--- src/rtl/frame_buf_wr_sched.sv ---
// Write-side frame-buffer scheduler: rotates a one-hot write pointer over
// NUM_BUF buffers, skipping the buffer the reader is scanning, and publishes
// the last completed frame on last_next_point for the read-side base loop.
// Optional build macro FRAME_BUF_STAT_EN adds frame_cnt/drop_cnt statistics.
module frame_buf_wr_sched #(
    parameter int unsigned NUM_BUF = 3
) (
    input  logic        clk,
    input  logic        rst_n,
    input  logic        wr_vsync,
    input  logic        wr_enable,
    input  logic [4:0]  rd_curr_point,
    output logic [4:0]  wr_curr_point,
    output logic [4:0]  last_next_point,
    output logic        frame_done,
    output logic        collide
`ifdef FRAME_BUF_STAT_EN
    ,
    output logic [15:0] frame_cnt,
    output logic [15:0] drop_cnt
`endif
);

    localparam int unsigned PTR_W = 5;
    localparam int unsigned IDX_W = 3;
    localparam logic [PTR_W-1:0] BUF_MASK    = PTR_W'((1 << NUM_BUF) - 1);
    localparam logic [PTR_W-1:0] WR_RST_PTR  = PTR_W'(1);
    localparam logic [PTR_W-1:0] LAST_RST_PTR = PTR_W'(2);

    typedef enum logic [1:0] {
        IDLE    = 2'd0,
        WRITING = 2'd1,
        COMMIT  = 2'd2
    } state_t;

    state_t           state, state_nxt;
    logic             vs_s1, vs_s2;
    logic             vs_rise;
    logic             rd_valid;
    logic [PTR_W-1:0] sel_point;
    logic [PTR_W-1:0] wr_nxt, last_nxt;
    logic             done_nxt, collide_nxt;

    // Rotate a one-hot pointer left by k positions inside the NUM_BUF ring.
    function automatic logic [PTR_W-1:0] rotl(input logic [PTR_W-1:0] p, input int k);
        logic [PTR_W-1:0] r;
        r = '0;
        for (int i = 0; i < int'(PTR_W); i++) begin
            if (i < int'(NUM_BUF)) begin
                r[IDX_W'((i + k) % int'(NUM_BUF))] = p[IDX_W'(i)];
            end
        end
        return r;
    endfunction

    // Two-flop vsync sampler; rising edge is a one-cycle strobe.
    always_ff @(posedge clk or negedge rst_n) begin
        if (!rst_n) begin
            vs_s1 <= 1'b0;
            vs_s2 <= 1'b0;
        end else begin
            vs_s1 <= wr_vsync;
            vs_s2 <= vs_s1;
        end
    end

    assign vs_rise = vs_s1 & ~vs_s2;

    // Read pointer is usable for exclusion only if one-hot and within the ring.
    assign rd_valid = (rd_curr_point != '0)
                    && ((rd_curr_point & (rd_curr_point - PTR_W'(1))) == '0)
                    && ((rd_curr_point & ~BUF_MASK) == '0);

    // Next write buffer: lowest rotation that avoids the reader; k=1 if reader unknown.
    always_comb begin
        sel_point = rotl(wr_curr_point, 1);
        if (rd_valid) begin
            for (int k = int'(NUM_BUF) - 1; k >= 1; k--) begin
                if (rotl(wr_curr_point, k) != rd_curr_point) begin
                    sel_point = rotl(wr_curr_point, k);
                end
            end
        end
    end

    // State register.
    always_ff @(posedge clk or negedge rst_n) begin
        if (!rst_n) begin
            state <= IDLE;
        end else begin
            state <= state_nxt;
        end
    end

    // Next-state and next-output decode.
    always_comb begin
        state_nxt   = state;
        wr_nxt      = wr_curr_point;
        last_nxt    = last_next_point;
        done_nxt    = 1'b0;
        collide_nxt = 1'b0;
        case (state)
            IDLE: begin
                if (vs_rise) begin
                    state_nxt = WRITING;
                end
            end
            WRITING: begin
                collide_nxt = (rd_curr_point == wr_curr_point);
                if (vs_rise && wr_enable) begin
                    last_nxt  = wr_curr_point;
                    done_nxt  = 1'b1;
                    state_nxt = COMMIT;
                end
            end
            COMMIT: begin
                wr_nxt    = sel_point;
                state_nxt = WRITING;
            end
            default: begin
                state_nxt = IDLE;
            end
        endcase
    end

    // Registered pointers and status pulses.
    always_ff @(posedge clk or negedge rst_n) begin
        if (!rst_n) begin
            wr_curr_point   <= WR_RST_PTR;
            last_next_point <= LAST_RST_PTR;
            frame_done      <= 1'b0;
            collide         <= 1'b0;
        end else begin
            wr_curr_point   <= wr_nxt;
            last_next_point <= last_nxt;
            frame_done      <= done_nxt;
            collide         <= collide_nxt;
        end
    end

`ifdef FRAME_BUF_STAT_EN
    logic drop_evt;

    assign drop_evt = (state == WRITING) && vs_rise && !wr_enable;

    // Committed-frame and dropped-frame counters, free-running wrap.
    always_ff @(posedge clk or negedge rst_n) begin
        if (!rst_n) begin
            frame_cnt <= 16'd0;
            drop_cnt  <= 16'd0;
        end else begin
            if (done_nxt) begin
                frame_cnt <= frame_cnt + 16'd1;
            end
            if (drop_evt) begin
                drop_cnt <= drop_cnt + 16'd1;
            end
        end
    end
`endif

endmodule

--- config.mk ---
export PLATFORM = asap7
export DESIGN_NAME = frame_buf_wr_sched
export DESIGN_NICKNAME = d
export VERILOG_FILES = /design/src/rtl/frame_buf_wr_sched.sv
export SDC_FILE = /design/constraint.sdc
export NUM_CORES = 1
export LEC_CHECK = 0
export ABC_CLOCK_PERIOD_IN_PS = 240
export BUFFER_PORTS_ARGS = -buffer_cell BUFx2_ASAP7_75t_R
export CORE_MARGIN = 1
export CORE_UTILIZATION = 54
export CORNER = TC
export CTS_BUF_LIST = BUFx4_ASAP7_75t_R BUFx8_ASAP7_75t_R
export CTS_CLUSTER_DIAMETER = 15
export DETAILED_ROUTE_END_ITERATION = 8
export PLACE_DENSITY = 0.82
export SLEW_MARGIN = 20
export SYNTH_ARGS = -nofsm -noshare
export SYNTH_HDL_FRONTEND = slang
export SYNTH_SLANG_ARGS = --single-unit
--- constraint.sdc ---
# times in ps, capacitances in fF
create_clock -name clk -period 240 [get_ports clk]
set_input_delay 12 -clock clk [delete_from_list [all_inputs] [get_ports clk]]
set_output_delay 12 -clock clk [all_outputs]
set_load 1 [all_outputs]
* After elaboration in Yosys (flattened, before gate mapping)
Index checks and enable logic that the tools add are counted.
Word-level totals: word-level logic and storage cells 36, bits in read-only memories 0, bits in latches 0, RAM bits 0, input port bits 9, output and inout port bits 12, bits in registers 16, memories kept 0
Operators by class: add/sub/neg operators 1, bitwise logic cells 3, multiplexer cells 9, $mul 0, equality and inequality tests 7, div/mod/pow operators 0, reductions and logical operators 9, magnitude comparators 0, shifts and indexed selects 0
Operator list (number):
- zero test 5 bit | 2
- 2-to-1 mux 5 bit | 2
- != test 3 x 5 -> 1 bit | 2
- one-hot mux 2 bit (3 select lines) | 1
- AND 5 bit | 1
- == test 5 bit | 1
- nonzero test 5 bit | 1
- subtractor 5 x 1 -> 5 bit (second input constant) | 1
- 2-to-1 mux 2 bit | 2
- != test 2 bit (second input constant) | 2
- AND reduction 2 bit | 2
- logical AND 1 bit | 3
- 2-to-1 mux 1 bit | 3
- 2-to-1 mux 3 bit | 1
- == test 2 x 1 -> 1 bit (second input constant) | 1
- == test 2 bit (second input constant) | 1
- zero test 2 bit | 1
- AND 1 bit | 1
- NOT 1 bit | 1

* Depth between registers and ports, before layout
Gate-level depths: netlist (run 1).
word-level depth 6, gate-level depth with buffers 5, depth with buffers taken out 4

* Least setup slack after synthesis (run 1)
Ideal clock, no wire load.
path kind register -> register, start register wr_curr_point[1], end register wr_curr_point[2], setup time 27.3 ps, setup slack 26.6 ps, path buffers 0, cell stages (with the launch flop) 5, required time 212.7 ps, arrival time 186.1 ps, clock period less this slack 213.4 ps, cells stage by stage DFFASRHQNx1 XOR2x2 AND4x2 NAND2x2 AOI221x1
On the way: longest elaborated chain between the ends 4, elaborated cells between the ends (all ways) 5, those cells by class 2 x eq/ne; 3 x mux
Ends and longest elaborated chain:
- start: declaration | RTL line 13 | output logic [4:0] wr_curr_point,
- start signal: assignment | RTL line 134 | wr_curr_point <= wr_nxt;
- != test 3 x 5 -> 1 bit | RTL line 79 | if (rotl(wr_curr_point, k) != rd_curr_point) begin
- 2-to-1 mux 3 bit | RTL line 79
- 2-to-1 mux 5 bit | RTL line 79
- 2-to-1 mux 5 bit (*) | RTL line 77 | if (rd_valid) begin
Every way passes the cells marked *; elsewhere a longest branch is shown, timed or not. A chain may end at the register's enable or synchronous reset.

* Final worst setup path (run 1)
start register wr_curr_point[0], end register wr_curr_point[2]
On the way: longest elaborated chain between the ends 4, elaborated cells between the ends (all ways) 5, those cells by class 2 x eq/ne; 3 x mux
Ends and longest elaborated chain (RTL line):
- != test 3 x 5 -> 1 bit | 79
- 2-to-1 mux 3 bit | 79
- 2-to-1 mux 5 bit (*) | 79
- 2-to-1 mux 5 bit (*) | 77
Marked as above.

==> metrics.yaml, run 1 <==
status:
  outcome: "finished, final reports clean"
sta:
  rsz0062_at_grt: "false"
  max_freq_mhz: 4852
  final_hold_viol_count: 0
  tns_ps: 0
  holdWs_ps: 7.526
  slew_violations: 0
  setup_viol: 0
  clock_skew_ps: 1.593
  setup_slack_ps: 33.91
  min_period_ps: 206.1
  max_slew_margin_pct: 80.53
  finalCritPeriodShare_pct: 85.87
  worstMarginPinSlew_ps: 62.30
power_and_ir_drop:
  p_leak_uw: 0.01004
  p_per_area_mw_per_mm2: 10230
  vdd_drop_max_mv: 3.310
clock_network:
  cts_tree: "built"
  clock-sinks: 12
  cts.path.max_buffers: 2
  htreeDepth: 1
  cts_made_buffers: 3
  root_buffer: "BUFx4"
  clkTransAtPathRegs_ps: 17
  ctsResizeCount: 0
  clock_latency_ps: 48
grt:
  grt_max_degree: 13
  grt_pass1_wl_um: 304
  grt_util_all_layers_pct: 6.002
  grt_pass1_vias: 737
  gr-total-overflow: 0
layout:
  fin_nets: 119
  multiInputGateArea_sq_um: 4.257
  final_util_pct: 77.64
  fin_cells: 139
  antenna-diode-count: 0
  ff_latch_area_sq_um: 4.549
  fillers: 86
  area_growth_syn_to_layout_pct: 32.95
  drive_above_1_share_pct: 41.28
setup_path:
  crit_type: "flip-flop to flip-flop"
  reg2reg_slack_ps: 34
  crit_required_ps: 269
  worst_setup_path_start_kind: "flip-flop"
  reg2regPathDepth: 4
  crit_path_end_kind: "flip-flop"
  timing.rr.start: "wr_curr_point[0]"
  crit_start: "wr_curr_point[0]"
  crit_end: "wr_curr_point[2]"
  worst_ep_arrival_time_ps: 235
  r2r_end: "wr_curr_point[2]"
  critPathMaxFanout: 5
synth:
  ys_types: 24
  ys_seq_area_share_pct: 45.09
  ys_warn_count: 1
  synth-async-reset-ratio_pct: 100.0
  synthTopCellsByCount: "12 x DFFASRHQNx1, 12 x INVx1, 6 x AND3x1, 6 x BUFx2"
  syn_avg_cell_area_sq_um: 0.1401
  synth_top_area_share_pct: 45.09
  yosysTopAreaCell: "DFFASRHQNx1"
  synth-seq-cells: 12
  synthFlopType: "DFFASRHQNx1"
  synth_area_leaders: "DFFASRHQNx1 45%, XOR2x2 6.4%, AND3x1 5.2%"
  syn-cell-area_sq_um: 10.09
  synthCells: 72
detailed_routing:
  wl_per_cell_um: 1.295
  drt.antenna.violating_nets: 0
  dr.pass1.iters: 3
  drc: 0
  via_count: 739
  avgViaCountPerCell: 5.317
  drtIter0Drc: 9
  routed_wl_um: 180
job:
  drv_cap: 0
die:
  die_y_um: 6.322
  design.core.area_sq_um: 17.28
  ios: 21
  die_width_um: 6.322
  die_area_sq_um: 39.97
  rows: 15
  start_util_pct: 58.40
placement:
  pre_cts_ws_ps: 33.01
  portBuffers: 16
  gp_congestion: 0.4762
  dp_cells: 128
  dp_hpwl_um: 140.8
min_path:
  min_path_type: "input port to flip-flop"
==> final cells by class <==
type                    instances  share of cell area, %
flip-flops and latches         12                  33.91
well taps                      30                  6.522
multi-input cells              38                  31.74
repair buffers                 27                  15.11
tie cells                      16                  5.217
clock buffers                   4                  3.587
inverters                      12                  3.913
==> registers in the layout, indices dropped and copies added (netlist names) <==
| signal | cells |
|---|---|
| collide | 1 |
| frame_done | 1 |
| last_next_point | 3 |
| state | 2 |
| vs_s1 | 1 |
| vs_s2 | 1 |
| wr_curr_point | 3 |
==> per-layer routing <==
| metal | vias up | wire [um] | part of all wire (%) | track usage (%) |
|---|---|---|---|---|
| M1 | 291 | - | - | - |
| M2 | 391 | 57 | 32 | 11.72 |
| M3 | 47 | 92 | 51 | 11.88 |
| M4 | 10 | 19 | 11 | 2.371 |
| M5 | 0 | 10 | 5.6 | 3.583 |
| M6 | 0 | 0 | 0 | 0 |
| M7 | - | 0 | 0 | 0 |
==> worst max-delay path: stages (launching register included) <==
cell	delay [ps]
DFFASRHQNx1	72
OR2x4	35
AND4x2	44
NAND2x2	16
AOI221x1	19
==> power by group <==
group / internal (uW) / leakage [uW] / total (uW) / switching [uW]
clock network: 36.3 / 0.000597 / 56.3 / 20.0
registers: 51.4 / 0.00223 / 53.2 / 1.87
logic: 12.7 / 0.00721 / 27.7 / 15.0
total: 100 / 0.0100 / 137 / 36.8
==> worst min path at each step <==
stage	from	endpoint	slack [ps]	depth (start not counted)
floorplan	rst_n	last_next_point[1]	-15	0
global placement	wr_vsync	vs_s1	17	1
detailed placement	wr_vsync	vs_s1	17	1
CTS	wr_enable	state[1]	7	3
global route	wr_enable	state[1]	7	3
finish	wr_enable	state[1]	8	3
==> cells by family after synthesis <==
logic type             share of synthesized area (%)
XOR/XNOR                                       6.358
other                                         0.8671
flip-flops                                     45.09
AND/OR/NAND/NOR                                20.23
AO/OA/AOI/OAI                                  15.61
buffers and inverters                          11.85
==> stage by stage <==
step	area, sq um	power (uW)
after global routing	13.41	141.1
after CTS	13.41	137.0
after detailed placement	12.42	80.03
after global placement	12.42	79.60
after floorplan	10.70	72.72
final	13.41	137.2
==> cell usage in the layout (no fill, tap or decap), drive strengths merged <==
cell       synthesis  final
NOR2               3      3
INV               12     12
AND5               2      2
AOI221             1      1
BUF                8     31
DFFASRHQN         12     12
TIEHI              1     12
OA21               4      4
NAND2              5      5
AND3               6      6
AND4               2      2
OR2                2      2
AO32               2      2
OA211              2      2
XOR2               4      4
AOI21              3      3
OR4                1      1
TIELO              1      4
OAI22              1      1
==> timing repair <==
| action | in CTS | in global routing |
|---|---|---|
| hold endpoints to repair | 14 | 0 |
| hold buffers | 7 | 0 |
| setup buffers | 0 | 0 |
| endpoints found under the setup margin | 0 | 0 |
Note: power is estimated with default switching activity, not from simulation.
==> run 2, diff against run 1 <==
--- a/config.mk
+++ b/config.mk
@@ -5,6 +5,7 @@
 export SDC_FILE = /design/constraint.sdc
 export NUM_CORES = 1
 export LEC_CHECK = 0
+export ABC_AREA = 1
 export ABC_CLOCK_PERIOD_IN_PS = 240
 export BUFFER_PORTS_ARGS = -buffer_cell BUFx2_ASAP7_75t_R
 export CORE_MARGIN = 1
==> run 2 against run 1 <==
Compared with the run above:
- count of clock-buffer cells in the layout unchanged
- critical path type unchanged
- cell area increased by 4.3%
- sequential share of layout area decreased by 1.4 points
- largest power group is now combinational logic
- flip-flop and latch count unchanged
- critical endpoint is now wr_curr_point[0]
==> metrics.yaml, run 2 <==
status:
  outcome: "finished, final reports clean"
die:
  start_util_pct: 55.56  # -2.8 points
  rows: 16  # +1
  die_y_um: 6.409  # +1.4%
  ios: 21  # unchanged
  design.core.area_sq_um: 18.90  # +9.4%
  die_width_um: 6.409  # +1.4%
  die_area_sq_um: 41.08  # +2.8%
grt:
  grt_max_degree: 13  # unchanged
  m3_usage_pct: 13.27  # +1.4 points
  grt_pass1_vias: 733  # -0.54%
  grt_use_m2_pct: 9.674  # -2.0 points
  grt_pass1_wl_um: 296  # -2.6%
  top_usage_layer: "M3"
  grt_util_all_layers_pct: 5.781  # -0.22 points
  gr-total-overflow: 0  # unchanged
  grt.m4_usage_pct: 1.414  # -0.96 points
min_path:
  min_path_type: "input port to flip-flop"
  min_from: "rd_curr_point[3]"
synth:
  syn_avg_cell_area_sq_um: 0.1458  # +4.1%
  ys_seq_area_share_pct: 43.33  # -1.8 points
  synth_top_area_share_pct: 43.33  # -1.8 points
  synth-seq-cells: 12  # unchanged
  synthTopCellsByCount: "12 x DFFASRHQNx1, 11 x NOR2x1, 7 x INVx1, 6 x AOI21x1, 6 x XOR2x2"
  yosysTopAreaCell: "DFFASRHQNx1"
  synth_area_leaders: "DFFASRHQNx1 43%, NOR2x1 9.2%, XOR2x2 9.2%"
  synth-async-reset-ratio_pct: 100.0  # unchanged
  ys_types: 18  # -25%
  synthCells: 72  # unchanged
  syn-cell-area_sq_um: 10.50  # +4.1%
  synth_most_common_cell: "DFFASRHQNx1"
  ys_warn_count: 1  # unchanged
  synthFlopType: "DFFASRHQNx1"
power_and_ir_drop:
  finalPower_uw: 302.5  # +120%
  p_per_area_mw_per_mm2: 21620  # +110%
  p_int_uw: 189.4  # +89%
  switching_share_pct: 37.41  # +11 points
  vdd_drop_max_mv: 9.102  # +180%
  seq_power_share_pct: 33.8  # -5.0 points
  p_leak_uw: 0.008715  # -13%
  p_clk_share_pct: 18.6  # -22 points
  comb_power_share_pct: 47.6  # +27 points
  power_switching_uw: 113.2  # +210%
sta:
  min_period_ps: 211.4  # +5.351 ps
  finalCritPeriodShare_pct: 88.10  # +2.2 points
  max_slew_margin_pct: 82.01  # +1.5 points
  clock_skew_ps: 1.784  # +0.1910 ps
  max_freq_mhz: 4729  # -2.5%
  setup_viol: 0  # unchanged
  final_hold_viol_count: 0  # unchanged
  slew_violations: 0  # unchanged
  worstMarginPinSlew_ps: 57.56  # -4.743 ps
  rsz0062_at_grt: "false"
  tns_ps: 0  # unchanged
setup_path:
  worst_ep_arrival_time_ps: 242  # +7 ps
  critPathMaxFanout: 4  # -1
  crit_type: "flip-flop to flip-flop"
  crit_start: "wr_curr_point[1]"
  worst_setup_path_start_kind: "flip-flop"
  crit_chain: "XOR2x2, NAND2x2, NOR2x2, NAND2x2, AOI21x1, AOI21x1"
  crit_path_end_kind: "flip-flop"
  timing.rr.start: "wr_curr_point[1]"
  slowest_stage: "DFFASRHQNx1"
  cp_slowest_stage_delay_ps: 74  # about the same
  crit_required_ps: 271  # +2 ps
  reg2reg_slack_ps: 29  # -5 ps
detailed_routing:
  wl_m2_um: 53  # -7.0%
  wl_m4_um: 8  # -58%
  drc: 0  # unchanged
  avgViaCountPerCell: 4.965  # -6.6%
  drtIter0Drc: 8  # -1
  dr.pass1.iters: 2  # -1
  wl_per_cell_um: 1.204  # -7.0%
  wl_m3_um: 95  # +3.3%
  routed_wl_um: 171  # -5.0%
  drt.antenna.violating_nets: 0  # unchanged
  via_count: 705  # -4.6%
layout:
  layout_common_cells: "23 x BUFx2, 12 x DFFASRHQNx1, 12 x TIEHIx1"
  ff_latch_area_sq_um: 4.549  # unchanged
  multiInputGateArea_sq_um: 5.030  # +18%
  fillers: 105  # +22%
  top_regs: "last_next_point x3, wr_curr_point x3, state x2"
  area_growth_syn_to_layout_pct: 33.33
  antenna-diode-count: 0  # unchanged
  fin_nets: 120  # +0.84%
  drive_above_1_share_pct: 41.82  # +0.53 points
  final_common_cell: "BUFx2"
placement:
  gp_congestion: 0.4755  # -0.15%
  dp_hpwl_um: 128.8  # -8.5%
  portBuffers: 16  # unchanged
clock_network:
  cts.path.max_buffers: 2  # unchanged
  ctsResizeCount: 0  # unchanged
  clock_latency_ps: 48  # about the same
  htreeDepth: 1  # unchanged
  cts_hold_buffers: 7  # unchanged
  clock-sinks: 12  # unchanged
  clkTransAtPathRegs_ps: 17  # about the same
  cts_made_buffers: 3  # unchanged
  root_buffer: "BUFx4"
  post-cts-setup-buffer-count: 0  # unchanged
  cts_tree: "built"
job:
  drv_cap: 0  # unchanged
[run 2: changes by cell type in the layout (fill, tap and decap cells not counted), moves of 4 or more]
cell     before  now
INVx1        12    7
AND3x1        6    0
OAI21x1       0    4
OA21x2        4    0
NOR2x1        3   11
INVx2         0    4
[run 2: per-layer routing]
| layer | vias to the layer above | share of wire (%) |
|---|---|---|
| M1 | 277 | - |
| M7 | - | 0 |
| M6 | 0 | 0 |
| M2 | 377 | 31 |
| M3 | 33 | 56 |
| M5 | 0 | 8.2 |
| M4 | 18 | 4.7 |
[run 2: worst paths after layout]
kind | endpoint | depth (start not counted)
min in group asynchronous | frame_done | 4
max | wr_curr_point[0] | 6
max reg2reg | wr_curr_point[0] | 6
min reg2reg | vs_s2 | 1
max in group asynchronous | wr_curr_point[0] | 4
min | collide | 3
[run 2: area by class of cell]
cell class	count	area share, %
tie	16	5.000
clock buffer	4	3.438
tap	32	6.667
multi-input combinational	43	35.94
inverter	11	3.854
timing repair buffer	24	12.60
sequential	12	32.50
[run 2: power by group through the flow]
| stage | clock network (uW) | logic (uW) | registers (uW) |
|---|---|---|---|
| global placement | 0 | 141 | 102 |
| finish | 56.3 | 144 | 102 |
| CTS | 56.5 | 145 | 102 |
| global route | 58.6 | 152 | 104 |
| floorplan | 0 | 110 | 102 |
| detailed placement | 0 | 142 | 103 |
[run 2: logic make-up after synthesis]
group,share of synthesized area (%)
and+or+nand+nor,25.14
xor gates and xnor gates,9.167
DFF,43.33
buffers and inverters,7.917
other,0.8333
AOI/OAI and AO/OA,13.61
[run 2: critical path, delay by kind of cell, from the launching register on]
kind	cells	cell delay, ps
DFF	1	74
and+or+nand+nor	3	55
AOI/OAI and AO/OA	2	26
xor gates and xnor gates	1	39
[run 2: stage by stage]
step	worst slack, ps	cell area, sq um	hold WS, ps	instances	util, %
final	28.56	14.00	3.207	142	74.07
after CTS	28.39	14.00	3.559	142	74.07
after global routing	21.86	14.00	4.133	142	74.07
after floorplan	34.09	11.11	-14.67	86	-
after detailed placement	26.46	13.01	17.49	131	68.83
after global placement	30.18	13.01	17.54	131	68.83
==> run 3, diff against run 2 <==
==> constraint.sdc (replaced) <==
# times in ps, capacitances in fF
create_clock -name clk -period 240 [get_ports clk]
set_input_delay 24 -clock clk [delete_from_list [all_inputs] [get_ports clk]]
set_output_delay 24 -clock clk [all_outputs]
set_load 1 [all_outputs]
==> run 3 against run 2 <==
Compared with the run above:
- register-to-register slack is essentially flat
- critical path type unchanged
- clock skew shrank 0.081 ps
- final cell count shrank 2.1%
- global-route usage shrank 0.16 points
- critical endpoint unchanged
==> metrics.yaml, run 3 (same netlist as run 2, synthesis figures left out) <==
sta:
  setup_viol: 0  # unchanged
  holdWs_ps: 8.318  # +5.111 ps
  max_freq_mhz: 4730  # about the same
  finalCritPeriodShare_pct: 88.09  # about the same
  rsz0062_at_grt: "false"
  clock_skew_ps: 1.703  # -0.08148 ps
  worstMarginPinSlew_ps: 56.07  # -1.486 ps
  tns_ps: 0  # unchanged
  final_hold_viol_count: 0  # unchanged
  slew_violations: 0  # unchanged
  min_period_ps: 211.4  # -0.02970 ps
  max_slew_margin_pct: 82.48  # +0.46 points
  setup_slack_ps: 28.59  # +0.02970 ps
grt:
  grt_pass1_wl_um: 291  # -1.7%
  grt_max_degree: 13  # unchanged
  grt_util_all_layers_pct: 5.621  # -0.16 points
  grt_pass1_vias: 704  # -4.0%
  gr-total-overflow: 0  # unchanged
placement:
  portBuffers: 16  # unchanged
  dp_cells: 131  # unchanged
  gp_congestion: 0.4755  # unchanged
  dp_hpwl_um: 128.8  # unchanged
  pre_cts_ws_ps: 26.46  # unchanged
die:
  die_width_um: 6.409  # unchanged
  start_util_pct: 55.56  # unchanged
  rows: 16  # unchanged
  ios: 21  # unchanged
  design.core.area_sq_um: 18.90  # unchanged
  die_y_um: 6.409  # unchanged
  die_area_sq_um: 41.08  # unchanged
clock_network:
  cts_made_buffers: 3  # unchanged
  cts_hold_buffers: 4  # -3
  htreeDepth: 1  # unchanged
  cts.path.max_buffers: 2  # unchanged
  ctsResizeCount: 0  # unchanged
  clock_latency_ps: 48  # about the same
  cts_tree: "built"
  clock-sinks: 12  # unchanged
  post-cts-setup-buffer-count: 0  # unchanged
  root_buffer: "BUFx4"
  clkTransAtPathRegs_ps: 17  # about the same
setup_path:
  crit_type: "flip-flop to flip-flop"
  worst_ep_arrival_time_ps: 242  # about the same
  crit_required_ps: 271  # about the same
  reg2regPathDepth: 6  # unchanged
  r2r_end: "wr_curr_point[0]"
  crit_chain: "XOR2x2, NAND2x2, NOR2x2, NAND2x2, AOI21x1, AOI21x1"
  timing.rr.start: "wr_curr_point[1]"
  reg2reg_slack_ps: 29  # about the same
  cp_slowest_stage_delay_ps: 74  # about the same
  cp_top_family: "flip-flops"
  crit_path_end_kind: "flip-flop"
  worst-path-buf-inv: 0  # unchanged
  critPathMaxFanout: 4  # unchanged
  worst_setup_path_start_kind: "flip-flop"
  slowest_stage: "DFFASRHQNx1"
layout:
  fin_cells: 139  # -2.1%
  area_growth_syn_to_layout_pct: 31.24
  layout_common_cells: "20 x BUFx2, 12 x DFFASRHQNx1, 12 x TIEHIx1"
  final_common_cell: "BUFx2"
  top_regs: "last_next_point x3, wr_curr_point x3, state x2"
  fin_nets: 117  # -2.5%
  antenna-diode-count: 0  # unchanged
  drive_above_1_share_pct: 40.19  # -1.6 points
detailed_routing:
  wl_m4_um: 11  # +38%
  wl_m3_um: 89  # -6.3%
  routed_wl_um: 165  # -3.5%
  dr.pass1.iters: 2  # unchanged
  drtIter0Drc: 9  # +1
  wl_per_cell_um: 1.187  # -1.4%
  via_count: 681  # -3.4%
  drc: 0  # unchanged
  wl_m2_um: 49  # -7.5%
  drt.antenna.violating_nets: 0  # unchanged
  top_layer_used: "M5"
  avgViaCountPerCell: 4.899  # -1.3%
job:
  drv_cap: 0  # unchanged
power_and_ir_drop:
  vdd_drop_max_mv: 9.072  # -0.33%
  p_per_area_mw_per_mm2: 21830  # +0.97%
  p_leak_uw: 0.008510  # -2.3%
min_path:
  min_path_type: "input port to asynchronous set/reset pin"
status:
  outcome: "finished, final reports clean"
## run 3: cell count changes in the layout (fill, tap and decap cells not counted)
| cell | before | now |
|---|---|---|
| BUFx2 | 23 | 20 |
## run 3: final cells by class
cell class / instances / area [sq um]
Clock buffer: 4 / 0.4811
Sequential cell: 12 / 4.549
Timing Repair Buffer: 21 / 1.545
Multi-Input combinational cell: 43 / 5.030
Inverter: 11 / 0.5395
Fill cell: 107 / 5.118
Tap cell: 32 / 0.9331
Tie cell: 16 / 0.6998
## run 3: layer usage
layer	up-vias	global-route usage, %
M1	271	-
M2	352	9.758
M3	40	12.42
M4	18	1.515
M5	0	3.727
M6	0	0
M7	-	0
## run 3: through the flow
stage | utilization, % | area (sq um) | total power, uW
2_1_floorplan | - | 11.11 | 212.1
3_3_place_gp | 68.83 | 13.01 | 243.3
3_5_place_dp | 68.83 | 13.01 | 245.3
4_1_cts | 72.92 | 13.78 | 302.6
5_1_grt | 72.92 | 13.78 | 312.1
6_report | 72.92 | 13.78 | 300.7
## run 3: worst reg2reg max path: cells and delay by family (launching register included)
family           cells  stage delay, ps
AND/OR/NAND/NOR      3              55
flip-flops           1              74
XOR/XNOR             1              39
AO/OA/AOI/OAI        2              26
## run 3: power by group
part	internal, uW	switching [uW]	total [uW]	leakage (uW)
clock network	36.3	20.0	56.3	0.000597
registers	82.9	18.8	102	0.00206
logic	69.5	73.2	143	0.00586
total	189	112	301	0.00851
## run 3: worst max-delay path by stage
| stage | from | end | cells past startpoint |
|---|---|---|---|
| 2_1_floorplan | wr_curr_point[1] | wr_curr_point[0] | 6 |
| 3_3_place_gp | wr_curr_point[1] | wr_curr_point[1] | 6 |
| 3_5_place_dp | wr_curr_point[1] | wr_curr_point[2] | 6 |
| 4_1_cts | wr_curr_point[1] | wr_curr_point[0] | 6 |
| 5_1_grt | wr_curr_point[1] | wr_curr_point[0] | 6 |
| 6_report | wr_curr_point[1] | wr_curr_point[0] | 6 |
